<file path="config.mk">
export PLATFORM = ihp-sg13g2
export DESIGN_NAME = tft_bus_target
export DESIGN_NICKNAME = d
export VERILOG_FILES = /design/src/rtl/tft_pkg.sv /design/src/rtl/tft_px_fifo.sv /design/src/rtl/tft_bus_target.sv
export SDC_FILE = /design/constraint.sdc
export NUM_CORES = 1
export LEC_CHECK = 0
export ABC_AREA = 1
export BUFFER_PORTS_ARGS = -buffer_cell sg13g2_buf_2
export CAP_MARGIN = 20
export CORE_MARGIN = 17
export CORE_UTILIZATION = 54
export DETAILED_ROUTE_END_ITERATION = 10
export GPL_TIMING_DRIVEN = 0
export MAX_ROUTING_LAYER = Metal4
export PLACE_DENSITY = 0.77
export SLEW_MARGIN = 20
export SYNTH_ARGS = -nofsm -noshare
export SYNTH_HDL_FRONTEND = slang
export SYNTH_HIERARCHICAL = 1
export SYNTH_SLANG_ARGS = --single-unit
</file>
<file path="constraint.sdc">
create_clock -name csi_clk -period 1.6 [get_ports csi_clk]
set_clock_uncertainty 0.1 [all_clocks]
set_input_delay 0.16 -clock csi_clk [delete_from_list [all_inputs] [get_ports csi_clk]]
set_output_delay 0.16 -clock csi_clk [all_outputs]
set_load 0.1 [all_outputs]
</file>
<file path="src/rtl/tft_pkg.sv">
// Shared constants and types for the parallel TFT bus target.
package tft_pkg;

  localparam logic [7:0] CMD_NOP   = 8'h00;
  localparam logic [7:0] CMD_CASET = 8'h2A;
  localparam logic [7:0] CMD_PASET = 8'h2B;
  localparam logic [7:0] CMD_RAMWR = 8'h2C;

  localparam logic [15:0] TFT_ID = 16'h9341;

  typedef enum logic [1:0] {
    IDLE,
    CASET,
    PASET,
    RAMWR
  } tft_state_e;

  localparam int STAT_NONEMPTY = 0;
  localparam int STAT_OVF      = 1;
  localparam int STAT_WERR     = 2;

endpackage

</file>
<file path="src/rtl/tft_px_fifo.sv">
// 4-deep pixel FIFO between bus decode and the framebuffer master.
module tft_px_fifo #(
  parameter int W = 33
) (
  input  logic         clk,
  input  logic         rst_n,
  input  logic         push,
  input  logic         pop,
  input  logic [W-1:0] wdata,
  output logic [W-1:0] rdata,
  output logic         full,
  output logic         empty
);

  logic [W-1:0] mem_q [4];
  logic [W-1:0] mem_d [4];
  logic [1:0]   wptr_q, wptr_d;
  logic [1:0]   rptr_q, rptr_d;
  logic [2:0]   cnt_q, cnt_d;
  logic         do_push, do_pop;

  assign full    = (cnt_q == 3'd4);
  assign empty   = (cnt_q == 3'd0);
  assign rdata   = mem_q[rptr_q];
  assign do_push = push & ~full;
  assign do_pop  = pop & ~empty;

  always_comb begin
    mem_d  = mem_q;
    wptr_d = wptr_q;
    rptr_d = rptr_q;
    if (do_push) begin
      mem_d[wptr_q] = wdata;
      wptr_d = wptr_q + 2'd1;
    end
    if (do_pop) rptr_d = rptr_q + 2'd1;
    cnt_d = cnt_q + 3'(do_push) - 3'(do_pop);
  end

  always_ff @(posedge clk or negedge rst_n) begin
    if (!rst_n) begin
      for (int i = 0; i < 4; i++) mem_q[i] <= '0;
      wptr_q <= '0;
      rptr_q <= '0;
      cnt_q  <= '0;
    end else begin
      mem_q  <= mem_d;
      wptr_q <= wptr_d;
      rptr_q <= rptr_d;
      cnt_q  <= cnt_d;
    end
  end

endmodule

</file>
<file path="src/rtl/tft_bus_target.sv">
// 8080-style TFT bus responder feeding a linear framebuffer.
// Optional read path: define TFT_TGT_READBACK_EN.
module tft_bus_target #(
  parameter int H_RES  = 320,
  parameter int V_RES  = 240,
  parameter int ADDR_W = 17
) (
  input  logic              csi_clk,
  input  logic              csi_reset_n,
  input  logic              lcd_cs_n,
  input  logic              lcd_wr_n,
  input  logic              lcd_rd_n,
  input  logic              lcd_rs,
  input  logic [15:0]       lcd_db_i,
  output logic [15:0]       lcd_db_o,
  output logic              lcd_db_oe,
  output logic [ADDR_W-1:0] fb_address,
  output logic [15:0]       fb_writedata,
  output logic              fb_write,
  input  logic              fb_waitrequest
);

  import tft_pkg::*;

  logic [1:0]  cs_sq, wr_sq, rs_sq;
  logic [15:0] db1_q, db2_q;
  logic        wr_prev_q;
  logic        cs_s, wr_s, rs_s;
  logic [15:0] db_s;
  logic        wr_evt;

  assign cs_s   = cs_sq[1];
  assign wr_s   = wr_sq[1];
  assign rs_s   = rs_sq[1];
  assign db_s   = db2_q;
  assign wr_evt = wr_s & ~wr_prev_q & ~cs_s;

  always_ff @(posedge csi_clk or negedge csi_reset_n) begin
    if (!csi_reset_n) begin
      cs_sq     <= 2'b11;
      wr_sq     <= 2'b11;
      rs_sq     <= 2'b00;
      db1_q     <= '0;
      db2_q     <= '0;
      wr_prev_q <= 1'b1;
    end else begin
      cs_sq     <= {cs_sq[0], lcd_cs_n};
      wr_sq     <= {wr_sq[0], lcd_wr_n};
      rs_sq     <= {rs_sq[0], lcd_rs};
      db1_q     <= lcd_db_i;
      db2_q     <= db1_q;
      wr_prev_q <= wr_s;
    end
  end

  tft_state_e  state_q, state_d;
  logic [1:0]  idx_q, idx_d;
  logic [23:0] par_q, par_d;
  logic [15:0] sc_q, sc_d, ec_q, ec_d;
  logic [15:0] sp_q, sp_d, ep_q, ep_d;
  logic [15:0] x_q, x_d, y_q, y_d;
  logic        ovf_q, ovf_d;
  logic        werr_q, werr_d;

  logic        fifo_push, fifo_full, fifo_empty;
  logic [ADDR_W-1:0] px_addr;
  logic [ADDR_W+15:0] fifo_rdata;
  logic [15:0] p_start, p_end, p_lim;
  logic        win_ok;
  logic        clr_flags;

  assign px_addr = ADDR_W'(y_q) * ADDR_W'(H_RES) + ADDR_W'(x_q);
  assign p_start = par_q[23:8];
  assign p_end   = {par_q[7:0], db_s[7:0]};
  assign p_lim   = (state_q == CASET) ? 16'(H_RES) : 16'(V_RES);
  assign win_ok  = (p_start <= p_end) && (p_end < p_lim);

`ifdef TFT_TGT_READBACK_EN
  logic [1:0]  rd_sq;
  logic        rd_prev_q;
  logic        rd_s, rd_fall, rd_rise;
  logic        stat_rd_q, stat_rd_d;
  logic [15:0] dbo_q, dbo_d;
  logic        oe_q, oe_d;
  logic [15:0] status;

  assign rd_s    = rd_sq[1];
  assign rd_fall = ~rd_s & rd_prev_q & ~cs_s;
  assign rd_rise = rd_s & ~rd_prev_q;

  always_comb begin
    status = '0;
    status[STAT_NONEMPTY] = ~fifo_empty;
    status[STAT_OVF]      = ovf_q;
    status[STAT_WERR]     = werr_q;
    dbo_d     = dbo_q;
    stat_rd_d = stat_rd_q;
    clr_flags = 1'b0;
    oe_d      = ~cs_s & ~rd_s;
    if (rd_fall) begin
      dbo_d     = rs_s ? TFT_ID : status;
      stat_rd_d = ~rs_s;
    end else if (rd_rise) begin
      clr_flags = stat_rd_q;
      stat_rd_d = 1'b0;
    end
  end

  always_ff @(posedge csi_clk or negedge csi_reset_n) begin
    if (!csi_reset_n) begin
      rd_sq     <= 2'b11;
      rd_prev_q <= 1'b1;
      stat_rd_q <= 1'b0;
      dbo_q     <= '0;
      oe_q      <= 1'b0;
    end else begin
      rd_sq     <= {rd_sq[0], lcd_rd_n};
      rd_prev_q <= rd_s;
      stat_rd_q <= stat_rd_d;
      dbo_q     <= dbo_d;
      oe_q      <= oe_d;
    end
  end

  assign lcd_db_o  = dbo_q;
  assign lcd_db_oe = oe_q;
`else
  logic unused_rd;
  assign unused_rd = lcd_rd_n;
  assign clr_flags = 1'b0;
  assign lcd_db_o  = '0;
  assign lcd_db_oe = 1'b0;
`endif

  always_comb begin
    state_d   = state_q;
    idx_d     = idx_q;
    par_d     = par_q;
    sc_d      = sc_q;
    ec_d      = ec_q;
    sp_d      = sp_q;
    ep_d      = ep_q;
    x_d       = x_q;
    y_d       = y_q;
    ovf_d     = ovf_q;
    werr_d    = werr_q;
    fifo_push = 1'b0;
    if (clr_flags) begin
      ovf_d  = 1'b0;
      werr_d = 1'b0;
    end
    if (wr_evt && !rs_s) begin
      unique case (db_s[7:0])
        CMD_CASET: begin
          state_d = CASET;
          idx_d   = '0;
        end
        CMD_PASET: begin
          state_d = PASET;
          idx_d   = '0;
        end
        CMD_RAMWR: begin
          state_d = RAMWR;
          x_d     = sc_q;
          y_d     = sp_q;
        end
        default: state_d = IDLE;
      endcase
    end else if (wr_evt) begin
      unique case (state_q)
        CASET, PASET: begin
          idx_d = idx_q + 2'd1;
          par_d = {par_q[15:0], db_s[7:0]};
          if (idx_q == 2'd3) begin
            state_d = IDLE;
            if (!win_ok) begin
              werr_d = 1'b1;
            end else if (state_q == CASET) begin
              sc_d = p_start;
              ec_d = p_end;
            end else begin
              sp_d = p_start;
              ep_d = p_end;
            end
          end
        end
        RAMWR: begin
          fifo_push = ~fifo_full;
          if (fifo_full) ovf_d = 1'b1;
          if (x_q != ec_q) begin
            x_d = x_q + 16'd1;
          end else begin
            x_d = sc_q;
            y_d = (y_q != ep_q) ? y_q + 16'd1 : sp_q;
          end
        end
        default: ;
      endcase
    end
  end

  always_ff @(posedge csi_clk or negedge csi_reset_n) begin
    if (!csi_reset_n) begin
      state_q <= IDLE;
      idx_q   <= '0;
      par_q   <= '0;
      sc_q    <= '0;
      ec_q    <= 16'(H_RES - 1);
      sp_q    <= '0;
      ep_q    <= 16'(V_RES - 1);
      x_q     <= '0;
      y_q     <= '0;
      ovf_q   <= 1'b0;
      werr_q  <= 1'b0;
    end else begin
      state_q <= state_d;
      idx_q   <= idx_d;
      par_q   <= par_d;
      sc_q    <= sc_d;
      ec_q    <= ec_d;
      sp_q    <= sp_d;
      ep_q    <= ep_d;
      x_q     <= x_d;
      y_q     <= y_d;
      ovf_q   <= ovf_d;
      werr_q  <= werr_d;
    end
  end

  tft_px_fifo #(
    .W(ADDR_W + 16)
  ) u_fifo (
    .clk   (csi_clk),
    .rst_n (csi_reset_n),
    .push  (fifo_push),
    .pop   (fb_write & ~fb_waitrequest),
    .wdata ({px_addr, db_s}),
    .rdata (fifo_rdata),
    .full  (fifo_full),
    .empty (fifo_empty)
  );

  assign fb_write     = ~fifo_empty;
  assign fb_address   = fifo_rdata[ADDR_W+15:16];
  assign fb_writedata = fifo_rdata[15:0];

endmodule
</file>
==> results of run 1 <==
-- metal layers --
| metal | GRT usage (%) | wire length, um |
|---|---|---|
| Metal2 | 30.1 | 35300 |
| Metal4 | 1.15 | 9370 |
| Metal5 | - | 0 |
| Metal3 | 16.8 | 27400 |
-- worst min-delay path, stage by stage --
cell	delay [ns]
sg13g2_buf_2	0.08
sg13g2_nor2_1	0.06
sg13g2_nand2_2	0.08
sg13g2_xnor2_1	0.07
-- logic make-up (layout without fill, tap and decap cells) --
group,Yosys count,in the layout,share of synthesized area [%]
XOR/XNOR,73,73,4.07
AO/OA/AOI/OAI,399,399,14.4
AND/OR/NAND/NOR,541,541,16.5
buffers and inverters,237,682,8.16
other,1,17,0.0278
flip-flops,302,302,56.8
-- sequential cells by signal, indices dropped and copies added, names as in the netlist, 16 cells and up --
register      flops
par_q            24
y_q              16
sp_q             16
db2_q            16
u_fifo/mem_q    132
sc_q             16
db1_q            16
x_q              16
ep_q             16
ec_q             16
-- repair_timing --
action,CTS,global route
setup endpoints to repair,266,286
setup buffers,144,114
resized for setup,264,317
pin swaps,66,97
gates cloned,0,0
hold endpoints to repair,19,0
hold buffers,19,0
-- metrics by stage --
step / hold WS (ns) / area, um2 / total power [W] / setup TNS (ns) / setup slack, ns
CTS: 0.0432 / 32200 / 0.0210 / -22.52 / -0.193
global placement: 0.0843 / 26700 / 0.0139 / -750.72 / -2.55
detailed placement: 0.0842 / 27700 / 0.0140 / -120.27 / -0.862
floorplan: 0.0836 / 26200 / 0.0130 / -0.147 / -0.0190
global route: 0.0522 / 35700 / 0.0222 / -65.99 / -0.514
finish: 0.0708 / 35700 / 0.0218 / -48.83 / -0.417
-- final timing paths --
kind	start	to	slack, ns	cells after the start
min in group asynchronous	csi_reset_n	u_fifo/mem_q[68]$_DFFE_PN0P_	0.28	3
max in group asynchronous	csi_reset_n	u_fifo/mem_q[59]$_DFFE_PN0P_	0.26	6
setup reg to reg	db2_q[6]$_DFF_PN0_	ec_q[3]$_DFFE_PN1P_	-0.42	15
hold reg to reg	db1_q[6]$_DFF_PN0_	db2_q[6]$_DFF_PN0_	0.09	0
hold / removal	fb_waitrequest	u_fifo/rptr_q[0]$_DFFE_PN0P_	0.07	4
setup / recovery	db2_q[6]$_DFF_PN0_	ec_q[3]$_DFFE_PN1P_	-0.42	15
-- Yosys cell counts, drive strengths merged --
library cell	n
dfrbpq	302
xnor2	45
nand2b	19
or2	1
a21oi	99
buf	106
and2	13
inv	131
nor3	12
nand3b	1
a221oi	4
nor2	70
nor2b	22
nand2	363
nand3	24
nor4	6
tielo	1
nand4	10
o21ai	236
a22oi	55
a21o	5
xor2	28
-- area by class of cell --
type / count / area, um2 / share of cell area [%]
Buffer: 91 / 2180 / 6.11
Clock buffer: 49 / 2030 / 5.68
Clock inverter: 1 / 7.26 / 0.0203
Inverter: 131 / 887 / 2.48
Multi-Input combinational cell: 1013 / 9620 / 26.9
Sequential cell: 302 / 14800 / 41.6
Tie cell: 17 / 123 / 0.345
Timing Repair Buffer: 410 / 6030 / 16.9
-- where the power goes --
group / total [W] / switching, W / internal [W]
Clock: 0.00634 / 0.00230 / 0.00404
Sequential: 0.0105 / 0.000100 / 0.0104
Combinational: 0.00497 / 0.00323 / 0.00174
Total: 0.0218 / 0.00563 / 0.0161
==> flow_summary.yaml, run 1 <==
cells_and_area:
  total_inserted_antenna_cells: 0
  post_layout_nonfiller_instances: 2014
  final_layout_size_suffix_gt1_share_pct: 24.3
  fillerInstances: 1588
  mostFrequentLayoutCells: "sg13g2_nand2_1 (279), sg13g2_dfrbpq_1 (278), sg13g2_buf_1 (259)"
  layout.core_utilization_pct: 75.6
  design.final.nets: 2036
  final_common_cell: "sg13g2_nand2_1"
  layout-area-overhead-vs-synth_pct: 37.0
drt:
  drt_drc_violations_left: 0
  routed_wl_um: 72100
  vias_per_cell: 7.12
  firstDrtPassIters: 4
  antenna_violating_nets_post_route: 0
  dr_total_vias: 14300
  wl_per_cell_um: 35.8
  dr.first_iter.drc_count: 1338
cts:
  clk_latency_ns: 0.32
  tritoncts_clock_tree: "built"
  clock_transition_at_path_regs_ns: 0.03
  numCtsBuffers: 47
  cts_root_buf: "sg13g2_buf_8"
  cts.sinks: 302
  clock_path_buffers: 3
  cts-htree-levels: 3
grt:
  globalRoute.totalOverflow: 0
  grt_start_max_net_pins: 9
  first_pass_grt_wire_length_um: 88800
  grt_antenna_before_repair: 0
  grt_usage_pct: 16.1
  number_of_global_route_vias_before_repair: 12700
critical_path:
  worst-path-buf-inv: 6
  path_delay_family: "simple AND/OR/NAND/NOR gates"
  cp.arrival_ns: 2.08
  cp-start-kind: "flop"
  timing.critical_path.fanout_max: 8
  cp-end-kind: "flop"
  critPathRequiredTime_ns: 1.66
  crit_path_cell_trace: "buf_8 > inv_8 > o21ai_1 > nor4_2 > a221oi_1 > nand2_2 > nand2_2 > nand4_1 > nand2_2 > nand3_1 > buf_4 > buf_16 > buf_16 > buf_16 > o21ai_1"
  timing.critical_path.slowest_cell_delay_ns: 0.22
  critical_path_class: "flop to flop"
  critPathSlowestCell: "sg13g2_dfrbpq_2"
floorplanning:
  io_pins: 74
  floorplan_core_area_um2: 47300
  core.rowCount: 57
  initial_core_util_pct: 55.1
  total_number_of_tap_cells: 0
  chipWidth_um: 254
  die_y_um: 254
  dieArea_um2: 64400
job:
  drv.max_cap_violation_count: 0
sta:
  setup_violations: 231
  final_min_period_over_clock_period_pct: 126
  final_worst_setup_slack_ns: -0.417
  slew_violations: 0
  relSlewSlack_pct: 89.0
  fanout_violations: 0
  final-hold-violation-count: 0
  grt_setup_unrepaired: "true"
  final.min_clock_period_ns: 2.02
  timing_worst_slew_pin_value_ns: 0.275
  max_clock_freq_mhz: 496
power:
  worst_ir_drop_vdd_mv: 13.5
  power_leakage_nw: 1120
  p_per_area_nw_per_um2: 610
yosys:
  combined_area_of_all_synthesized_cells_um2: 26100
  synth_cell_types: 36
  postSynthAreaPerCell_um2: 16.8
  post_synth_main_area_contributors: "sg13g2_dfrbpq_1 (57%), sg13g2_nand2_1 (9.6%), sg13g2_o21ai_1 (8.2%)"
  yosysWarnings: 4
  yosys.area.top_type_share_pct: 56.8
  cells_after_synth: 1553
  most_area_hungry_cell_type_in_the_yosys_netlist: "sg13g2_dfrbpq_1"
  ys_ff_latch: 302
  synth-seq-area-share_pct: 56.8
status:
  run_status: "finished with violations"
  violations: "setup timing"
place:
  hpwl_um: 38800
  post-place-cells: 1751
  gp_routability_congestion: 0.595
  io_buf_count: 55
worst_hold_path:
  worst_hold_path_type: "primary input to flop"
Power figures use the tool's default switching activity.
==> inputs of run 2 (changes only) <==
CAP_MARGIN = 15   (was 20)
RECOVER_POWER = 50   (was not set)
SETUP_SLACK_MARGIN = 0.15   (was not set)
==> run 2 against run 1 <==
Compared with the run above:
- the flow still finishes with violations (setup timing)
- fmax down 7.7%
- global-route usage is 3.9 points higher
- die area unchanged
- non-clock buffer count up 96
- largest cell class unchanged
- routed wire length up 22%
- final cell count is 4.8% higher
- via count is 11% higher
- register-to-register slack got worse by 0.17 ns
- clock power grew 2%
- critical path type unchanged
- critical endpoint is now u_fifo/mem_q[96]$_DFFE_PN0P_
==> flow_summary.yaml, run 2 (same netlist as run 1, synthesis figures left out) <==
status:
  run_status: "finished with violations"
  violations: "setup timing"
drt:
  drt_drc_violations_left: 0
  dr_total_vias: 15900
  firstDrtPassIters: 5
  wl_per_cell_um: 41.8
  routed_wl_um: 88200
  dr.first_iter.drc_count: 2155
  vias_per_cell: 7.52
  antenna_violating_nets_post_route: 0
grt:
  grt_use_metal4_pct: 2.82
  first_pass_grt_wire_length_um: 108000
  use_metal3_pct: 19.1
  gr-usage-metal2_pct: 38.1
  grt_usage_pct: 19.9
  grt_antenna_before_repair: 0
  grt_start_max_net_pins: 9
  globalRoute.totalOverflow: 0
  grt-busiest-layer: "Metal2"
  number_of_global_route_vias_before_repair: 13900
floorplanning:
  die_y_um: 254
  chipWidth_um: 254
  dieArea_um2: 64400
  floorplan_core_area_um2: 47300
  io_pins: 74
  total_number_of_tap_cells: 0
  initial_core_util_pct: 55.1
  core.rowCount: 57
critical_path:
  timing.critical_path.fanout_max: 5
  cp-end-kind: "flop"
  critPathRequiredTime_ns: 1.66
  cp.arrival_ns: 2.25
  cp-start-kind: "flop"
  critical_path_class: "flop to flop"
sta:
  final.min_clock_period_ns: 2.19
  slew_violations: 0
  grt_setup_unrepaired: "true"
  relSlewSlack_pct: 86.2
  fanout_violations: 0
  holdWs_ns: 0.0911
  final_worst_setup_slack_ns: -0.586
  final-hold-violation-count: 0
  timing_worst_slew_pin_value_ns: 0.347
  finalSetupTns_ns: -82.42
  final_min_period_over_clock_period_pct: 137
  setup_violations: 242
  max_clock_freq_mhz: 457
place:
  gp_routability_congestion: 0.603
  preCtsSetupSlack_ns: -0.850
  hpwl_um: 38700
  io_buf_count: 55
cells_and_area:
  design.final.nets: 2132
  fillerInstances: 1276
  final_layout_size_suffix_gt1_share_pct: 32.8
  largest_register_ff_count: 132
  final_common_cell: "sg13g2_dfrbpq_1"
  layout_top_registers: "u_fifo/mem_q (132), par_q (24)"
  final-seq-area_um2: 14800
  total_inserted_antenna_cells: 0
  layout-area-overhead-vs-synth_pct: 49.6
  mostFrequentLayoutCells: "sg13g2_dfrbpq_1 (278), sg13g2_buf_1 (255), sg13g2_o21ai_1 (236)"
  top_register: "u_fifo/mem_q"
  multiInputGateArea_um2: 10100
power:
  fin_total_pwr_w: 0.0237
  p_per_area_nw_per_um2: 608
  worst_ir_drop_vdd_mv: 9.84
  power_leakage_nw: 1020
cts:
  cts_root_buf: "sg13g2_buf_8"
  clock_path_buffers: 3
  cts-htree-levels: 3
  numCtsBuffers: 47
  cts.sinks: 302
  clock_transition_at_path_regs_ns: 0.03
  clk_latency_ns: 0.31
  tritoncts_clock_tree: "built"
job:
  drv.max_cap_violation_count: 0
worst_hold_path:
  worst_hold_path_type: "flop to flop"
-- run 2: cell count changes in the layout (fill, tap and decap cells not counted), sizes merged --
| cell | change |
|---|---|
| buf | +96 |
-- run 2: critical path: stages (launching register included) --
cell and delay (ns):
sg13g2_dfrbpq_2 0.20, sg13g2_buf_16 0.08, sg13g2_xor2_1 0.18, sg13g2_nor2b_2 0.18
sg13g2_nand2_2 0.06, sg13g2_nand2_2 0.05, sg13g2_xnor2_1 0.15, sg13g2_nand2b_1 0.16
sg13g2_nand2_2 0.10, sg13g2_nor2_2 0.08, sg13g2_nor2_2 0.04, sg13g2_nor2b_2 0.08
sg13g2_buf_1 0.10, sg13g2_buf_2 0.08, sg13g2_xor2_1 0.15, sg13g2_inv_2 0.10
sg13g2_o21ai_1 0.15
-- run 2: repair_timing --
action                                 CTS  global route
hold buffers                            19             0
gates resized for setup                592           260
cloned                                   0             0
setup endpoints to repair              284           308
setup buffers                          187           102
pin swaps                              109           118
endpoints found under the hold margin   19             0
-- run 2: metrics by stage --
step | utilization (%) | area, um2 | std cells
after CTS | 76.8 | 36300 | 2008
after floorplan | - | 26400 | 1569
after global placement | 57.0 | 26900 | 1624
after detailed placement | 58.9 | 27900 | 1752
final | 82.5 | 39000 | 2110
after global routing | 82.5 | 39000 | 2110
-- run 2: worst paths after layout --
kind,from,to,slack [ns],cells after the start
min in group asynchronous,csi_reset_n,par_q[23]$_DFFE_PN0P_,0.30,3
hold / removal,wr_sq[0]$_DFF_PN1_,wr_sq[1]$_DFF_PN1_,0.09,0
setup / recovery,y_q[2]$_DFFE_PN0P_,u_fifo/mem_q[96]$_DFFE_PN0P_,-0.59,16
hold reg to reg,wr_sq[0]$_DFF_PN1_,wr_sq[1]$_DFF_PN1_,0.09,0
setup reg to reg,y_q[2]$_DFFE_PN0P_,u_fifo/mem_q[96]$_DFFE_PN0P_,-0.59,16
max in group asynchronous,csi_reset_n,u_fifo/mem_q[118]$_DFFE_PN0P_,0.13,7
-- run 2: report_power, final --
group	internal, W	switching (W)
clock	0.00404	0.00244
sequential	0.0104	0.0000727
combinational	0.00298	0.00383
total	0.0174	0.00634
-- run 2: layout make-up --
type	count	share of cell area (%)
repair buffers	491	20.9
tie cells	17	0.316
multi-input cells	1013	25.8
clock buffers	49	5.20
flip-flops and latches	302	38.0
inverters	131	2.30
clock inverters	1	0.0186
plain buffers	106	7.44
-- run 2: metal layers --
metal   share of wire [%]  up-vias  wire length [um]
Metal5                  0        -                 0
Metal4                 19        0             16600
Metal3                 35     1856             30800
Metal2                 46     7582             40800
Metal1                  -     6432                 -
==> inputs of run 3 (changes only) <==
--- a/config.mk
+++ b/config.mk
@@ -6,13 +6,12 @@
 export NUM_CORES = 1
 export LEC_CHECK = 0
-export ABC_AREA = 1
 export BUFFER_PORTS_ARGS = -buffer_cell sg13g2_buf_2
 export CAP_MARGIN = 15
 export CORE_MARGIN = 17
-export CORE_UTILIZATION = 54
+export CORE_UTILIZATION = 55
 export DETAILED_ROUTE_END_ITERATION = 10
 export GPL_TIMING_DRIVEN = 0
 export MAX_ROUTING_LAYER = Metal4
-export PLACE_DENSITY = 0.77
+export PLACE_DENSITY = 0.78
 export RECOVER_POWER = 50
 export SETUP_SLACK_MARGIN = 0.15
--- a/constraint.sdc
+++ b/constraint.sdc
@@ -3,3 +3,3 @@
 set_input_delay 0.16 -clock csi_clk [delete_from_list [all_inputs] [get_ports csi_clk]]
 set_output_delay 0.16 -clock csi_clk [all_outputs]
-set_load 0.1 [all_outputs]
+set_load 0.05 [all_outputs]
==> run 3 against run 2 <==
Compared with the run above:
- the flow still finishes with violations (setup timing)
- synthesized cell count down 21%
- sequential share of layout area up 1.4 points
- final cell count down 17%
- via count down 14%
- register-to-register slack worse by 0.31 ns
- critical endpoint is now u_fifo/mem_q[32]$_DFFE_PN0P_
- count of clock-buffer cells in the layout unchanged
- worst setup slack worse by 0.31 ns
- routed wire length down 12%
- worst hold slack worse by 0.00074 ns
- non-clock buffer count down 28
==> flow_summary.yaml, run 3 <==
yosys:
  post_synth_main_area_contributors: "sg13g2_dfrbpq_1 (55%), sg13g2_mux2_1 (13%), sg13g2_mux4_1 (4.7%)"
  synth_cell_types: 41
  yosysWarnings: 4
  combined_area_of_all_synthesized_cells_um2: 27000
  netlist_top_cells_count: "sg13g2_dfrbpq_1 (302), sg13g2_mux2_1 (191), sg13g2_o21ai_1 (82), sg13g2_buf_1 (65), sg13g2_and2_1 (50)"
  ys_ff_latch: 302
  cells_after_synth: 1229
  dominantRegCellSynth: "sg13g2_dfrbpq_1"
  yosys.area.top_type_share_pct: 54.8
  postSynthAreaPerCell_um2: 22.0
  synth.most_common_cell: "sg13g2_dfrbpq_1"
  most_area_hungry_cell_type_in_the_yosys_netlist: "sg13g2_dfrbpq_1"
  synth-seq-area-share_pct: 54.8
critical_path:
  critical_path_class: "flop to flop"
  crit_path_cell_trace: "buf_8 > buf_16 > nand3b_1 > a21o_1 > a221oi_1 > buf_2 > buf_2 > nor2_2 > and3_1 > buf_4 > nor4_2 > o21ai_1 > and4_1 > nor4_2 > nand3b_1 > buf_4 > mux2_1"
  worst_r2r_path_depth: 17
  cp-end-kind: "flop"
  timing.critical_path.fanout_max: 6
  timing.critical_path.slowest_cell_delay_ns: 0.27
  worstSetupPathDepth: 17
  critPathRequiredTime_ns: 1.69
  cp.arrival_ns: 2.58
  worst-path-buf-inv: 6
  path_delay_family: "simple AND/OR/NAND/NOR gates"
  critPathSlowestCell: "sg13g2_a221oi_1"
  cp-start-kind: "flop"
floorplanning:
  dieArea_um2: 65300
  die_y_um: 255
  initial_core_util_pct: 55.7
  chipWidth_um: 255
  floorplan_core_area_um2: 48400
  core.rowCount: 58
  total_number_of_tap_cells: 0
  io_pins: 74
sta:
  timing_worst_slew_pin_value_ns: 0.339
  finalSetupTns_ns: -118.55
  final-hold-violation-count: 0
  final_min_period_over_clock_period_pct: 156
  fanout_violations: 0
  setup_violations: 237
  max_clock_freq_mhz: 401
  final_worst_setup_slack_ns: -0.893
  final.min_clock_period_ns: 2.49
  slew_violations: 0
  relSlewSlack_pct: 86.5
  grt_setup_unrepaired: "true"
  holdWs_ns: 0.0904
drt:
  firstDrtPassIters: 5
  dr_total_vias: 13600
  drt_drc_violations_left: 0
  wl_metal4_um: 11700
  vias_per_cell: 7.79
  routed_wl_um: 77900
  wl_per_cell_um: 44.7
  dr.first_iter.drc_count: 1528
  route.metal3.wl_um: 27500
  wl_metal2_um: 38700
  antenna_violating_nets_post_route: 0
worst_hold_path:
  worst_hold_path_type: "flop to flop"
  hold-path-cell-count: 0
grt:
  grt_start_max_net_pins: 9
  first_pass_grt_wire_length_um: 93200
  globalRoute.totalOverflow: 0
  grt_antenna_before_repair: 0
  number_of_global_route_vias_before_repair: 12000
  grt_usage_pct: 17.1
cts:
  clk_latency_ns: 0.32
  numCtsBuffers: 47
  cts_root_buf: "sg13g2_buf_8"
  tritoncts_clock_tree: "built"
  cts-htree-levels: 3
  clock_path_buffers: 3
  cts.sinks: 302
  clock_transition_at_path_regs_ns: 0.03
cells_and_area:
  layout-area-overhead-vs-synth_pct: 39.3
  final_layout_size_suffix_gt1_share_pct: 27.0
  top_register: "u_fifo/mem_q"
  final_common_cell: "sg13g2_dfrbpq_1"
  fillerInstances: 1388
  total_inserted_antenna_cells: 0
  mostFrequentLayoutCells: "sg13g2_dfrbpq_1 (288), sg13g2_buf_1 (244), sg13g2_mux2_1 (191)"
  design.final.nets: 1765
  layout_top_registers: "u_fifo/mem_q (132), par_q (24)"
  largest_register_ff_count: 132
status:
  violations: "setup timing"
  run_status: "finished with violations"
power:
  power_leakage_nw: 1170
  worst_ir_drop_vdd_mv: 10.3
  p_per_area_nw_per_um2: 460
place:
  io_buf_count: 55
  preCtsSetupSlack_ns: -1.03
  hpwl_um: 34400
  gp_routability_congestion: 0.639
job:
  drv.max_cap_violation_count: 0
## run 3: metrics by stage
step | instances | power, W | instance area [um2] | util (%)
after floorplan | 1245 | 0.0106 | 27400 | -
after global placement | 1300 | 0.0108 | 27900 | 57.6
after detailed placement | 1413 | 0.0107 | 28700 | 59.3
after CTS | 1640 | 0.0170 | 35400 | 73.1
after global routing | 1743 | 0.0175 | 37600 | 77.6
final | 1743 | 0.0173 | 37600 | 77.6
## run 3: cell families (layout without fill, tap and decap cells)
logic type,after synthesis,after routing,share of synthesized area [%]
mux,228,228,17.8
flops,302,302,54.8
simple gates,275,275,9.50
xor+xnor,75,75,4.04
other cells,1,17,0.0269
compound gates,178,178,6.54
buf+inv,170,668,7.26
## run 3: worst reg2reg max path: cells and delay by family, from the launching register on
family                 cells  stage delay (ns)
AOI/OAI and AO/OA          3             0.57
and+or+nand+nor            7             0.79
buffers and inverters      6             0.60
muxes                      1             0.11
DFF                        1             0.19
## run 3: layout make-up
class	count	area [um2]	share of cell area, %
Inverter	49	308	0.821
Timing Repair Buffer	448	7150	19.0
Clock buffer	49	2030	5.39
Sequential cell	302	14800	39.4
Tie cell	17	123	0.328
Buffer	121	2560	6.82
Multi-Input combinational cell	756	10600	28.1
Clock inverter	1	7.26	0.0193
## run 3: routing by layer
metal	GRT usage, %	vias to the layer above	part of all wire (%)
Metal1	-	5613	-
Metal2	33.0	6595	50
Metal3	16.5	1372	35
Metal4	1.74	0	15
Metal5	-	-	0
## run 3: worst paths after layout
kind,to,from,slack (ns)
min in group asynchronous,par_q[7]$_DFFE_PN0P_,csi_reset_n,0.28
worst max register to register,u_fifo/mem_q[32]$_DFFE_PN0P_,y_q[3]$_DFFE_PN0P_,-0.89
worst min-delay path,db2_q[1]$_DFF_PN0_,db1_q[1]$_DFF_PN0_,0.09
worst min register to register,db2_q[1]$_DFF_PN0_,db1_q[1]$_DFF_PN0_,0.09
max in group asynchronous,y_q[3]$_DFFE_PN0P_,csi_reset_n,0.30
worst max-delay path,u_fifo/mem_q[32]$_DFFE_PN0P_,y_q[3]$_DFFE_PN0P_,-0.89
## run 3: power breakdown
part           internal, W  switching (W)
combinational     0.000257       0.000305
sequential          0.0102      0.0000305
clock              0.00404        0.00240
total               0.0145        0.00274
## run 3: timing repair
action                                  4_1_cts  5_1_grt
endpoints found under the setup margin      269      277
cloned                                        0        0
resized for setup                           371      160
hold buffers                                 19        0
hold endpoints to repair                     19        0
setup buffers                               158      103
pin swaps                                    76       92
